### src/rtl/periph_arb_pkg.sv
// Shared types and sizing helpers for the peripheral bus arbiter.
package periph_arb_pkg;

   typedef enum logic [1:0] {
      IDLE  = 2'd0,
      ISSUE = 2'd1,
      WAIT  = 2'd2,
      RESP  = 2'd3
   } arb_state_e;

   // Watchdog counter width; it must hold TIMEOUT_CYCLES-1.
   function automatic int timer_width(input int cycles);
      return (cycles > 2) ? $clog2(cycles) : 1;
   endfunction

endpackage

### src/rtl/periph_bus_arbiter_rr_picker.sv
// Combinational round-robin picker: first active request at or after the pointer.
module rr_picker #(
   parameter int NUM_REQ = 2,
   parameter int IDX_W   = $clog2(NUM_REQ)
) (
   input  logic [NUM_REQ-1:0] req_i,
   input  logic [IDX_W-1:0]   ptr_i,
   output logic [IDX_W-1:0]   grant_o,
   output logic               valid_o
);

   logic [IDX_W-1:0] cand [NUM_REQ];

   for (genvar gi = 0; gi < NUM_REQ; gi++) begin : g_cand
      assign cand[gi] = IDX_W'((int'(ptr_i) + gi) % NUM_REQ);
   end

   // Scan from the farthest offset down so the nearest requester wins.
   always_comb begin
      grant_o = '0;
      valid_o = 1'b0;
      for (int k = NUM_REQ - 1; k >= 0; k--) begin
         if (req_i[cand[k]]) begin
            grant_o = cand[k];
            valid_o = 1'b1;
         end
      end
   end

endmodule

### src/rtl/periph_bus_arbiter.sv
// Round-robin arbiter sharing one peripheral port between NUM_REQ masters,
// with a watchdog that turns a silent peripheral into an error response.
module periph_bus_arbiter
   import periph_arb_pkg::*;
#(
   parameter int          NUM_REQ        = 2,
   parameter int          TIMEOUT_CYCLES = 16,
   parameter logic [31:0] ERR_RDATA      = 32'hDEAD_BEEF
) (
   input  logic                  clk,
   input  logic                  rst_n,
   input  logic [NUM_REQ*32-1:0] req_addr,
   input  logic [NUM_REQ*4-1:0]  req_rmask,
   input  logic [NUM_REQ*4-1:0]  req_wmask,
   input  logic [NUM_REQ*32-1:0] req_wdata,
   output logic [31:0]           req_rdata,
   output logic [NUM_REQ-1:0]    req_resp,
   output logic                  req_err,
   output logic [31:0]           mem_addr,
   output logic [3:0]            mem_rmask,
   output logic [3:0]            mem_wmask,
   output logic [31:0]           mem_wdata,
   input  logic [31:0]           mem_rdata,
   input  logic                  mem_resp
);

   localparam int IDX_W = $clog2(NUM_REQ);
   localparam int TW    = timer_width(TIMEOUT_CYCLES);

   arb_state_e         state_q;
   logic [IDX_W-1:0]   grant_q;
   logic [IDX_W-1:0]   rr_q;
   logic [IDX_W-1:0]   rr_d;
   logic [TW-1:0]      timer_q;
   logic [TW-1:0]      timer_d;
   logic [31:0]        mem_addr_q;
   logic [3:0]         mem_rmask_q;
   logic [3:0]         mem_wmask_q;
   logic [31:0]        mem_wdata_q;
   logic [31:0]        req_rdata_q;
   logic [NUM_REQ-1:0] req_resp_q;
   logic               req_err_q;

   logic [NUM_REQ-1:0] req_vec;
   logic [NUM_REQ-1:0] grant_oh;
   logic [31:0]        addr_arr  [NUM_REQ];
   logic [31:0]        wdata_arr [NUM_REQ];
   logic [3:0]         rmask_arr [NUM_REQ];
   logic [3:0]         wmask_arr [NUM_REQ];
   logic [IDX_W-1:0]   pick_idx;
   logic               pick_valid;

   for (genvar gi = 0; gi < NUM_REQ; gi++) begin : g_unpack
      assign addr_arr[gi]  = req_addr[gi*32 +: 32];
      assign wdata_arr[gi] = req_wdata[gi*32 +: 32];
      assign rmask_arr[gi] = req_rmask[gi*4 +: 4];
      assign wmask_arr[gi] = req_wmask[gi*4 +: 4];
      assign req_vec[gi]   = |{req_rmask[gi*4 +: 4], req_wmask[gi*4 +: 4]};
      assign grant_oh[gi]  = (grant_q == IDX_W'(gi));
   end

   rr_picker #(
      .NUM_REQ (NUM_REQ),
      .IDX_W   (IDX_W)
   ) u_picker (
      .req_i   (req_vec),
      .ptr_i   (rr_q),
      .grant_o (pick_idx),
      .valid_o (pick_valid)
   );

   assign rr_d    = (grant_q == IDX_W'(NUM_REQ - 1)) ? '0 : grant_q + IDX_W'(1);
   assign timer_d = timer_q + TW'(1);

   // mem_addr/mem_wdata double as the transaction latches; only the masks pulse.
   always_ff @(posedge clk or negedge rst_n) begin
      if (!rst_n) begin
         state_q     <= IDLE;
         grant_q     <= '0;
         rr_q        <= '0;
         timer_q     <= '0;
         mem_addr_q  <= '0;
         mem_rmask_q <= '0;
         mem_wmask_q <= '0;
         mem_wdata_q <= '0;
         req_rdata_q <= '0;
         req_resp_q  <= '0;
         req_err_q   <= 1'b0;
      end else begin
         case (state_q)
            IDLE: begin
               if (pick_valid) begin
                  grant_q     <= pick_idx;
                  mem_addr_q  <= addr_arr[pick_idx];
                  mem_wdata_q <= wdata_arr[pick_idx];
                  mem_rmask_q <= rmask_arr[pick_idx];
                  mem_wmask_q <= wmask_arr[pick_idx];
                  state_q     <= ISSUE;
               end
            end
            ISSUE: begin
               mem_rmask_q <= '0;
               mem_wmask_q <= '0;
               timer_q     <= '0;
               state_q     <= WAIT;
            end
            WAIT: begin
               if (mem_resp) begin
                  req_rdata_q <= mem_rdata;
                  req_err_q   <= 1'b0;
                  req_resp_q  <= grant_oh;
                  state_q     <= RESP;
               end else if (timer_d == TW'(TIMEOUT_CYCLES - 1)) begin
                  req_rdata_q <= ERR_RDATA;
                  req_err_q   <= 1'b1;
                  req_resp_q  <= grant_oh;
                  state_q     <= RESP;
               end else begin
                  timer_q <= timer_d;
               end
            end
            RESP: begin
               req_rdata_q <= '0;
               req_resp_q  <= '0;
               req_err_q   <= 1'b0;
               rr_q        <= rr_d;
               state_q     <= IDLE;
            end
            default: state_q <= IDLE;
         endcase
      end
   end

   assign mem_addr  = mem_addr_q;
   assign mem_rmask = mem_rmask_q;
   assign mem_wmask = mem_wmask_q;
   assign mem_wdata = mem_wdata_q;
   assign req_rdata = req_rdata_q;
   assign req_resp  = req_resp_q;
   assign req_err   = req_err_q;

endmodule

### config.mk
export PLATFORM = ihp-sg13g2
export DESIGN_NAME = periph_bus_arbiter
export DESIGN_NICKNAME = d
export VERILOG_FILES = /design/src/rtl/periph_arb_pkg.sv /design/src/rtl/periph_bus_arbiter_rr_picker.sv /design/src/rtl/periph_bus_arbiter.sv
export SDC_FILE = /design/constraint.sdc
export NUM_CORES = 1
export LEC_CHECK = 0
export ABC_AREA = 0
export BUFFER_PORTS_ARGS = -buffer_cell sg13g2_buf_2
export CORE_MARGIN = 20
export CORE_UTILIZATION = 53
export CTS_CLUSTER_SIZE = 8
export DETAILED_ROUTE_END_ITERATION = 16
export GPL_TIMING_DRIVEN = 0
export PLACE_DENSITY = 0.85
export SLEW_MARGIN = 5
export SYNTH_ARGS = -nofsm -noshare
export SYNTH_HDL_FRONTEND = slang
export SYNTH_SLANG_ARGS = --single-unit
export TNS_END_PERCENT = 5
### constraint.sdc
create_clock -name clk -period 3.5 [get_ports clk]
set_clock_uncertainty 0.2 [all_clocks]
set_input_delay 0 -clock clk [delete_from_list [all_inputs] [get_ports clk]]
set_output_delay 0 -clock clk [all_outputs]
set_load 0.05 [all_outputs]
==> results of run 1 <==
[cells by family after synthesis]
family	count (synthesis)	share of synthesized area
compound gates	195	0.206
buf+inv	114	0.134
flops	115	0.523
xor+xnor	1	0.00135
simple gates	177	0.135
[synth_stat cells (all sizes together)]
| cell type | n |
|---|---|
| a21o | 1 |
| a21oi | 76 |
| a22oi | 66 |
| and2 | 9 |
| and4 | 1 |
| buf | 47 |
| dfrbpq | 115 |
| inv | 67 |
| nand2 | 120 |
| nand2b | 2 |
| nand3 | 2 |
| nand3b | 1 |
| nand4 | 1 |
| nor2 | 4 |
| nor2b | 26 |
| nor3 | 2 |
| nor4 | 5 |
| o21ai | 52 |
| or2 | 3 |
| or3 | 1 |
| xor2 | 1 |
[per-stage QoR]
step	setup WS (ns)	hold slack (ns)	cell area (um2)	cells
detailed placement	1.19	-0.0258	13800	949
CTS	0.988	-0.370	18700	1214
global placement	1.65	-0.0311	13400	887
floorplan	2.33	-0.103	10800	602
==> results.txt, run 1 <==
- Synthesis inferred 115 register bits.
- The share of synthesized area in the top cell type comes to 0.523.
* Last stage reached: global routing
* Effective utilization at floorplan: 0.557
- After technology mapping, the gate count stands at 602.
- In the post-synthesis netlist, the biggest area contributors are sg13g2_dfrbpq_1 52%, sg13g2_a21oi_2 8.1%, sg13g2_nand2_1 8.1%, sg13g2_a22oi_1 6.7%, sg13g2_buf_16 5.9%.
- Number of ports placed on the die boundary: 286
- The number of nets handed over by synthesis was 781.
- Buffers from clock root to sink, at most: 3
* Total of buffers placed on input and output ports: 285
* Distinct cell type count of the synthesized netlist: 29
* Halt Reason: [ERROR DPL-0038] Utilization greater than 100%, impossible to legalize
- Height of the die: 183 um
- Entering global routing, the biggest net connects 17 pins.
- Netlist Area Pre-Place: 10800 um2
- The clock drives 115 sinks.
* Synthesized area divided by synthesized cell count: 17.9 um2
- Routability-driven placement congestion ratio: 0.645
* CTS Hold Buffers Added: 203
- Row generation in the floorplan step produced 36 rows.
- The tree is rooted in a sg13g2_buf_8.
* Die outline width: 183 um
* Warnings, synthesis: 1
- Once detailed placement completed, the half-perimeter wirelength came to 24700 um.
- CTS built an H-tree with a depth of 5.
* Yosys top cell by area: sg13g2_dfrbpq_1
- Post-CTS repair changed the size of 0 cells.
- After clock tree synthesis, the setup repair step added 0 buffers.
- The run stopped with a tool error.
* Share of the yosys chip area belonging to registers: 0.523
* Total CTS buffers: 49
==> inputs of run 2 (changes only) <==
--- a/config.mk
+++ b/config.mk
@@ -8,11 +8,10 @@
 export ABC_AREA = 0
 export BUFFER_PORTS_ARGS = -buffer_cell sg13g2_buf_2
 export CORE_MARGIN = 20
-export CORE_UTILIZATION = 53
-export CTS_CLUSTER_SIZE = 8
+export CORE_UTILIZATION = 40
 export DETAILED_ROUTE_END_ITERATION = 16
 export GPL_TIMING_DRIVEN = 0
-export PLACE_DENSITY = 0.85
+export PLACE_DENSITY_LB_ADDON = 0.15
 export SLEW_MARGIN = 5
 export SYNTH_ARGS = -nofsm -noshare
 export SYNTH_HDL_FRONTEND = slang
==> results.txt, run 2 <==
- The flow ran to the end, but the final reports show violations.
- The checks that failed: fanout limit.
* Total of buffers placed on input and output ports: 285
- For this run, the detailed router's first-pass iteration total came to 5.
* Data arrival time of the critical path: 2.88 ns
* Setup violators final: 0
- Counting every net in the synthesized netlist gives 781.
- The clock tree synthesis step divided the H-tree into 5 levels.
* Mux contribution to synthesized area: 0
- Largest net degree at the start of global routing: 17
- Share of the clock period used by the worst path after layout: 0.810
- Of the cells placed in the final design, the portion with a size suffix greater than 1 is 0.342.
- Routability-driven placement congestion ratio: 0.608
* Minimum clock period after layout: 2.84 ns
- Aggregate routed wire length: 40900 um
* Start-to-end type of the worst setup path: in -> reg
- Synthesis handed over a netlist of 602 instances.
- Across the run, the number of max-cap violations was 0.
- In this design, the stage delay of the slowest critical-path cell is 0.46 ns.
- Largest driver fanout on the critical path: 8
- The number of hold violations in the final report is 0.
- Critical R2R Capture: mem_wdata[24]
- Maximum ir drop on the vdd rail: 5910 uV
- Well tap count: 0
- Max transition margin: 0.762
- Post-synth top area share: 0.523
* Clock-pin slew on the worst setup and hold paths: 0.03 ns
- Across the whole layout, storage elements account for 5630 um2.
- For the pin with the worst max-slew slack, the measured transition is 0.596 ns.
- Fmax: 0.353 GHz
- Cells traversed along the worst timing path: dlygate4sd3_1, buf_2, nor4_2, dlygate4sd3_1, nand4_1, nand2b_2, buf_16, buf_1, buf_16, buf_1, a21oi_2, a22oi_1, dlygate4sd3_1
- Combinational family with the most area after synthesis: compound AO/OA/AOI/OAI gates
- Most common flop cell mapped by yosys: sg13g2_dfrbpq_1
- Yosys top cell by area: sg13g2_dfrbpq_1
- Count of inserted antenna diode cells: 0
* Average routed wire per standard cell: 31.9 um
- The most critical setup path has its endpoint at mem_addr[11].
- A synthesized cell averages 17.9 um2.
- Multi-input gate area in the final layout: 3690 um2
* Reg-to-reg critical path startpoint: rr_q
- Number of buffers inserted to repair setup after CTS: 0
- Compound-Gate Fraction of Synth Area: 0.206
- The cell sitting at the root of the clock tree is a sg13g2_buf_8.
- Number of filler instances in the final layout: 955
* TritonCTS Sinks: 115
* Via count: 7404
- Sum of buffers and inverters on the critical path: 8
* Distinct cell type count of the synthesized netlist: 29
- Among all stages on the critical path, the largest delay is contributed by sg13g2_buf_1.
- Area growth from synthesis to layout: 83.5%
- The final number of max-transition violations came to 0.
- Family with the most delay on the worst path: buffers and inverters
- GRT Total Usage: 0.118
- Initial antenna violation count: 0
- Floorplan core area: 26000 um2
* Commonest cells after routing, fill and taps aside: 294 x sg13g2_buf_2, 268 x sg13g2_dlygate4sd3_1, 120 x sg13g2_nand2_1
- In this run the cell area measured after placement is 13800 um2.
* FF+latch count, synth: 115
* Most used standard cell by instance count after synthesis: sg13g2_nand2_1
- Clock tree synthesis inserted a total of 49 buffers.
* First-pass GRT wire length: 55500 um
- For this configuration, the core starts out at a cell density of 0.414.
- DPL Wire Length: 25900 um
* Remaining antenna violation count after routing: 0
- Buffers from clock root to sink, at most: 3
* Total number of nets in the final design: 1448
- Worst setup path start: req_rmask[6]
- Critical Path Stages: 13
- Via/cell ratio: 5.78
- The die is 204 um tall.
- Remaining Overflow, GRT: 0
- Clk Latency, worst-skew pair: 0.36 ns
- Area share of xor/xnor cells in the synthesized design: 0.00135
- STA puts the critical path data required time at 3.54 ns.
- Of the synthesized area, sequential elements account for 0.523.
- Max-fanout violation count: 1
- Number of ports placed on the die boundary: 286
- Endpoint type of the worst setup path: register
- Warnings, synthesis: 1
- By count the netlist is led by 120 x sg13g2_nand2_1, 115 x sg13g2_dfrbpq_1, 67 x sg13g2_inv_1, 66 x sg13g2_a22oi_1, 60 x sg13g2_a21oi_2.
* Worst reg2reg path depth: 11
* Tightest Hold Check Type: in -> reg
* Most used cell along the critical path: sg13g2_dlygate4sd3_1
- The number of global-route vias before repair was 7075.
* Netlist Area Pre-Place: 10800 um2
* Iteration-0 DRC Markers: 378
- Power, Total: 9.17 mW
- TritonCTS built the clock tree.
- Of the total synthesized cell area, the portion taken by AND, OR, NAND and NOR gates is 0.135.
- Non-Filler Cell Area, Final: 19800 um2
- In the final timing run, aggregate negative setup slack is 0 ns.
- Setup repair after global routing left no endpoint under its margin.
- Power density over the cells: 464 nW/um2
* Die outline width: 204 um
* Most common cell after layout, fill and taps aside: sg13g2_buf_2
- Pleak: 649 nW
- After detailed routing, the number of remaining DRC violations is 0.
- Ranked by total cell area, the synthesized netlist is headed by sg13g2_dfrbpq_1 52%, sg13g2_a21oi_2 8.1%, sg13g2_nand2_1 8.1%, sg13g2_a22oi_1 6.7%, sg13g2_buf_16 5.9%.
- STA classifies the critical path startpoint as a primary input.
* Count of standard-cell rows: 42
- Total Die Area: 41600 um2
- Minimum setup slack among reg-to-reg paths: 0.84 ns
run 2: logic make-up after synthesis:
kind of cell           after synthesis
AO/OA/AOI/OAI                      195
AND/OR/NAND/NOR                    177
flip-flops                         115
buffers and inverters              114
XOR/XNOR                             1
run 2: worst min-delay path by stage:
stage,startpoint,to,slack (ns),cells past startpoint
2_1_floorplan,rst_n,grant_q,-0.10,0
3_3_place_gp,req_wdata[25],mem_wdata[25],-0.03,3
3_5_place_dp,req_wdata[18],mem_wdata[18],-0.03,3
4_1_cts,mem_rdata[23],req_rdata[23],-0.38,3
5_1_grt,req_wdata[52],mem_wdata[20],0.0001,4
6_report,req_addr[56],mem_addr[24],0.008,4
run 2: power by group:
group	internal [mW]	switching, mW	total, mW
registers	2.63	0.219	2.85
clock network	1.36	0.554	1.92
logic	2.06	2.34	4.40
total	6.05	3.11	9.17
run 2: area by class of cell:
type,instances,area share
inverter,67,0.0185
timing repair buffer,616,0.375
clock inverter,13,0.00358
clock buffer,49,0.0761
multi-input combinational,373,0.187
buffer,47,0.0544
sequential,115,0.285
run 2: what timing repair did:
item / CTS / global route
endpoints found under the hold margin: 121 / 49
resized for setup: 0 / 0
hold buffers: 204 / 64
setup endpoints to repair: 0 / 0
run 2: through the flow:
step / cells / utilization / hold slack (ns) / setup WS [ns]
floorplan: 602 / - / -0.103 / 2.33
global route: 1280 / 0.760 / 0.000108 / 0.504
global placement: 887 / 0.514 / -0.0301 / 1.59
finish: 1280 / 0.760 / 0.00773 / 0.663
detailed placement: 950 / 0.531 / -0.0260 / 1.07
CTS: 1216 / 0.720 / -0.383 / 0.869
run 2: metal layers:
| layer | vias up | part of all wire | wire length (um) | track usage |
|---|---|---|---|---|
| Metal5 | - | 0 | 0 | 0 |
| Metal4 | 0 | 0.067 | 2740 | 0.0121 |
| Metal1 | 3470 | - | - | - |
| Metal2 | 3565 | 0.53 | 21800 | 0.309 |
| Metal3 | 369 | 0.40 | 16300 | 0.170 |
run 2: tightest hold or removal path, delay by kind of cell:
family / cells / cell delay (ns)
compound gates: 2 / 0.09
buf+inv: 2 / 0.43
No activity file was read; power rests on OpenSTA's default activity.
==> inputs of run 3 (changes only) <==
==> constraint.sdc (replaced) <==
create_clock -name clk -period 2.4 [get_ports clk]
set_clock_uncertainty 0.2 [all_clocks]
set_input_delay 0 -clock clk [delete_from_list [all_inputs] [get_ports clk]]
set_output_delay 0 -clock clk [all_outputs]
set_load 0.05 [all_outputs]
==> results.txt, run 3 (synthesis gave the netlist of run 2 again) <==
- For this run, the total global-route usage over all layers was measured as 0.119.
- Max-fanout violation count: 1
- Clock-pin slew on the worst setup and hold paths: 0.03 ns
* Utilization of the core after routing: 0.764
* Outcome: finished with violations
- Max capacitance violation total: 0
- The sequential cells in the finished layout cover a total of 5630 um2.
- Count of inserted antenna diode cells: 0
* Height of the die: 204 um
- Average routed wire per standard cell: 33.5 um
* Worst endpoint required time: 2.45 ns
- In the routed design, unresolved DRC markers number 0.
- TritonCTS Sinks: 115
* Remaining Overflow, GRT: 0
- Multi-input gate area in the final layout: 3690 um2
* Failing checks: fanout limit
- Once detail routing completed, the nets flagged for antenna violations numbered 0.
- Cell with the largest stage delay on the worst path: sg13g2_dlygate4sd3_1
- Initial antenna violation count: 0
- In this run the worst hold path is classified as in -> reg.
- Share of the clock period used by the worst path after layout: 0.961
- CTS built an H-tree with a depth of 5.
- The number of global-route vias before repair came to 7097.
- Number of slew-limit violations in the final report: 0
- Total Die Area: 41600 um2
- The floorplan step defined a core boundary enclosing 26000 um2.
- The library cell used most frequently in the layout, excluding fill and tap cells, is sg13g2_buf_2.
- Largest driver fanout on the critical path: 8
- Tightest hold margin: 0.00657 ns
- The floorplan step set the die width to 204 um.
* Count of standard-cell rows: 42
- Adding up every negative setup slack in the final design gives 0 ns.
- After detailed routing, the number of vias per cell comes to 5.93.
- Well tap count: 0
- Setup violators final: 0
- The final layout contains routed wiring with a total length of 43100 um.
- Effective utilization at floorplan: 0.414
* Start-to-end type of the worst setup path: in -> reg
- RSZ-0062 raised after global routing: false
- Total of buffers placed on input and output ports: 285
- Final Hold Fails: 0
- 286 I/O pins were placed.
- Once layout is complete, the cells apart from fillers number 1285.
* Power density over the cells: 642 nW/um2
* Number of filler instances in the final layout: 958
- The first global-routing pass estimated 55700 um of wire.
- Iteration-0 DRC Markers: 476
- In this design, the stage delay of the slowest critical-path cell is 0.40 ns.
* Max transition margin: 0.864
- Counting along the longest clock path gives a buffer depth of 3.
- Traced cell by cell, the critical path runs through buf_2, dlygate4sd3_1, nor4_2, nand4_1, nand2b_2, buf_16, buf_2, buf_16, buf_1, a21oi_2, a22oi_1, dlygate4sd3_1.
- Root cell of the clock tree: sg13g2_buf_8
- The analysis attributes to cell leakage a power of 644 nW.
* Area growth from synthesis to layout: 84.4%
- IR analysis of the VDD net gives a maximum drop of 10000 uV.
- The worst setup path is launched from a primary input.
- Routability-driven placement congestion ratio: 0.608
- For the worst-skew pair, the clock arrives at the later sink with an insertion delay of 0.36 ns.
* Commonest cells after routing, fill and taps aside: 297 x sg13g2_buf_2, 273 x sg13g2_dlygate4sd3_1, 120 x sg13g2_nand2_1
* Endpoint type of the worst setup path: register
* Via count: 7625
- Number of buffers inserted to repair setup after CTS: 0
* Total number of nets in the final design: 1453
- Once placement completed, the tool counted placed cells totaling 950.
- The first TritonRoute pass finished after 5 iterations.
* Fmax: 0.434 GHz
- The routed design could run at a clock period as short as 2.31 ns.
- CTS tree: built
* Data arrival time of the critical path: 2.35 ns
- At the pin with the least slew margin, the transition time is 0.341 ns.
* Power, Total: 12.7 mW
- Of the cells placed in the final design, the portion with a size suffix greater than 1 is 0.343.
- Total CTS buffers: 49
* Largest net degree at the start of global routing: 17
- DPL Wire Length: 25900 um
==> run 3: final cells by class <==
class / count / area share
Sequential cell: 115 / 0.284
Clock buffer: 49 / 0.0758
Inverter: 67 / 0.0184
Clock inverter: 13 / 0.00357
Buffer: 47 / 0.0541
Multi-Input combinational cell: 373 / 0.186
Timing Repair Buffer: 621 / 0.378
==> run 3: timing repair <==
item,in CTS,in global routing
hold endpoints to repair,121,64
gates resized for setup,0,3
hold buffers,204,69
setup endpoints to repair,0,6
==> run 3: where the power goes <==
group          switching [mW]  internal [mW]
clock                   0.836           1.99
combinational            3.37           2.37
sequential              0.341           3.83
==> run 3: stage by stage <==
stage          cell area [um2]  worst slack, ns
2_1_floorplan            10800             1.23
3_3_place_gp             13400            0.495
3_5_place_dp             13800          -0.0295
4_1_cts                  18700           0.0849
5_1_grt                  19800          0.00517
6_report                 19800           0.0938
==> run 3: worst paths after layout <==
check	from	end	slack (ns)	cells after the start
worst min-delay path	req_addr[33]	mem_addr[1]	0.007	4
max in group asynchronous	rst_n	mem_wdata[15]	1.06	6
min in group asynchronous	rst_n	mem_wdata[7]	0.21	3
worst min register to register	req_rdata[0]	req_rdata[0]	0.08	2
worst max register to register	rr_q	mem_rmask[0]	0.19	11
worst max-delay path	req_wmask[3]	mem_wdata[31]	0.09	12
==> run 3: worst max-delay path: cells and delay by family <==
kind | cells | cell delay (ns)
AND/OR/NAND/NOR | 3 | 0.55
buffers and inverters | 7 | 1.60
AO/OA/AOI/OAI | 2 | 0.19
==> run 3: routing by layer <==
metal / vias up / track usage / wire length (um) / share of wire
Metal3: 420 / 0.172 / 16900 / 0.39
Metal1: 3476 / - / - / -
Metal4: 2 / 0.000212 / 3030 / 0.070
Metal2: 3727 / 0.322 / 23100 / 0.54
Metal5: - / 0 / 3 / 0.000070
==> inputs of run 4 (changes only) <==
--- a/config.mk
+++ b/config.mk
@@ -7,7 +7,6 @@
 export LEC_CHECK = 0
 export ABC_AREA = 0
 export BUFFER_PORTS_ARGS = -buffer_cell sg13g2_buf_2
-export CORE_MARGIN = 20
 export CORE_UTILIZATION = 40
 export DETAILED_ROUTE_END_ITERATION = 16
 export GPL_TIMING_DRIVEN = 0
==> results.txt, run 4 (synthesis gave the netlist of run 2 again) <==
- The flow ran to the end, but the final reports show violations.
* Failing checks: fanout limit
- Minimum setup slack among reg-to-reg paths: 0.12 ns
- Number of H-tree branching levels: 5
* Non-Filler Cell Area, Final: 19700 um2
- Share of total power in sequential cells: 0.328
- Setup violators final: 0
- TritonCTS built the clock tree.
* Max-fanout violation count: 1
- At the later pin of the worst-skew pair, clock insertion delay measures 0.36 ns.
- Largest net degree at the start of global routing: 17
* Root cell of the clock tree: sg13g2_buf_8
- Slowest stage delay, CP: 0.44 ns
- Worst endpoint required time: 2.45 ns
* Final Hold Fails: 0
* Via count: 7456
* Effective utilization at floorplan: 0.405
* Buffers from clock root to sink, at most: 3
- The worst hold path passes through 4 cells.
* First-pass GRT wire length: 53600 um
- The critical path contains buffers and inverters numbering 5 combined.
- Worst reg2reg path depth: 9
- The number of antenna diodes in the final layout is 0.
* Clk pwr share: 0.219
- The cell family contributing the most delay on the critical path is buffers and inverters.
* Number of slew-limit violations in the final report: 0
- DR DRC count: 0
* Floorplan core area: 26600 um2
- Worst Max-Slew Pin Slew: 0.564 ns
* Internal: 8.26 mW
- Part of the total power dissipated in combinational logic: 0.452
- Total number of nets in the final design: 1446
- For this design the ratio of total power to cell area is 644 nW/um2.
- Worst setup path start: state_q[0]
- Fmax: 0.438 GHz
- Area growth from synthesis to layout: 83.3%
- Iteration-0 DRC Markers: 522
- The number of gates resized after CTS was 0.
- Tightest hold margin: 0.00962 ns
* CTS Hold Buffers Added: 203
- Tightest Hold Check Type: in -> reg
- Of the cells placed in the final design, the portion with a size suffix greater than 1 is 0.343.
* Well tap count: 0
- Pin placement for this block handled 286 I/O pins.
* Commonest cells after routing, fill and taps aside: 294 x sg13g2_buf_2, 267 x sg13g2_dlygate4sd3_1, 120 x sg13g2_nand2_1
* Maximum ir drop on the vdd rail: 8710 uV
- Total CTS buffers: 49
* Max transition margin: 0.775
- Reg-to-reg critical path startpoint: state_q[0]
- Number of buffers inserted to repair setup after CTS: 0
- The smallest clock period supported by the final layout is computed as 2.28 ns.
* TritonCTS Sinks: 115
* Largest driver fanout on the critical path: 8
* Start-to-end type of the worst setup path: reg -> reg
- Dividing the detail-routed wire length by the instance count gives 31.5 um.
- TNS Setup: 0 ns
- Setup repair after global routing left no endpoint under its margin.
- The final layout contains routed wiring with a total length of 40300 um.
* Startpoint of the lowest-slack hold path: req_wdata[51]
- Dividing the final minimum period by the clock period gives 0.950.
- The detail route stage leaves a number of antenna-violating nets equal to 0.
- The worst register-to-register path ends at mem_addr[20].
- DPL Wire Length: 24300 um
- Cell with the largest stage delay on the worst path: sg13g2_buf_1
* Pleak: 697 nW
- Drt first pass iters: 4
- Summed over all nets, the switching power comes to 4.45 mW.
- Routability-driven placement congestion ratio: 0.624
- The initial antenna violation count was 0.
- Clock-pin slew on the worst setup and hold paths: 0.02 ns
- Of the total power, the share spent switching nets is 0.350.
- Traced cell by cell, the critical path runs through or2_1, nand2b_2, buf_16, buf_1, buf_16, buf_1, a21oi_2, a22oi_1, dlygate4sd3_1.
* Via count of the first global-routing pass: 7126
* Remaining Overflow, GRT: 0
- Leaving out fill and tap cells, the most frequent cell in the layout is sg13g2_buf_2.
- Dividing the detail-routed via count by the number of cells gives 5.83.
- Placed Area: 13800 um2
- Total of buffers placed on input and output ports: 285
* Endpoint type of the worst setup path: register
- Max-cap violations in this run came to 0.
- Endpoint of the worst hold-timing path: mem_wdata[19]
- STA classifies the critical path startpoint as a register.
- GRT Total Usage: 0.120
- The initialized floorplan defines 43 standard-cell rows.
- Total Die Area: 39600 um2
* Data arrival time of the critical path: 2.33 ns
- Die outline width: 199 um
- The die is 199 um tall.
==> run 4: cell count changes in the layout (fill, tap and decap cells not counted) <==
cell,change
sg13g2_buf_1,+2
sg13g2_buf_2,-3
sg13g2_dlygate4sd3_1,-6
==> run 4: stage by stage <==
stage / worst slack, ns / power [mW] / instances / util
3_3_place_gp: 0.500 / 8.68 / 887 / 0.502
2_1_floorplan: 1.23 / 7.47 / 602 / -
4_1_cts: 0.122 / 12.3 / 1214 / 0.703
6_report: 0.119 / 12.7 / 1278 / 0.742
3_5_place_dp: 0.133 / 9.00 / 949 / 0.519
5_1_grt: 0.00147 / 13.2 / 1278 / 0.742
==> run 4: final cells by class <==
cell class | count | area (um2)
repair buffers | 614 | 7400
fillers | 965 | 6870
flip-flops and latches | 115 | 5630
multi-input cells | 373 | 3690
clock buffers | 49 | 1500
plain buffers | 47 | 1070
inverters | 67 | 365
clock inverters | 13 | 70.8
==> run 4: routing by layer <==
| metal | up-vias | wire [um] | global-route usage | part of all wire |
|---|---|---|---|---|
| Metal1 | 3454 | - | - | - |
| Metal2 | 3597 | 20900 | 0.307 | 0.52 |
| Metal3 | 401 | 16300 | 0.180 | 0.40 |
| Metal4 | 4 | 3080 | 0.00683 | 0.076 |
| Metal5 | - | 10 | 0 | 0.00025 |
==> run 4: worst max-delay path by stage <==
stage          depth (start not counted)            end  slack (ns)
6_report                               9   mem_addr[20]        0.12
5_1_grt                                9   mem_addr[20]       0.001
4_1_cts                                9   mem_wdata[1]        0.12
3_5_place_dp                          12  mem_wdata[25]        0.13
3_3_place_gp                           1  req_rdata[10]        0.50
2_1_floorplan                          7  req_rdata[10]        1.23
==> run 4: power by group through the flow <==
stage	Combinational (mW)	Clock, mW	Sequential, mW
floorplan	2.08	0	5.39
global placement	4.56	0	4.12
detailed placement	4.88	0	4.12
CTS	5.40	2.79	4.13
global route	6.07	2.90	4.22
finish	5.75	2.79	4.17
==> run 4: tightest hold or removal path, stage by stage <==
cell,delay (ns)
sg13g2_buf_2,0.06
sg13g2_a21oi_2,0.06
sg13g2_a22oi_1,0.05
sg13g2_dlygate4sd3_1,0.37
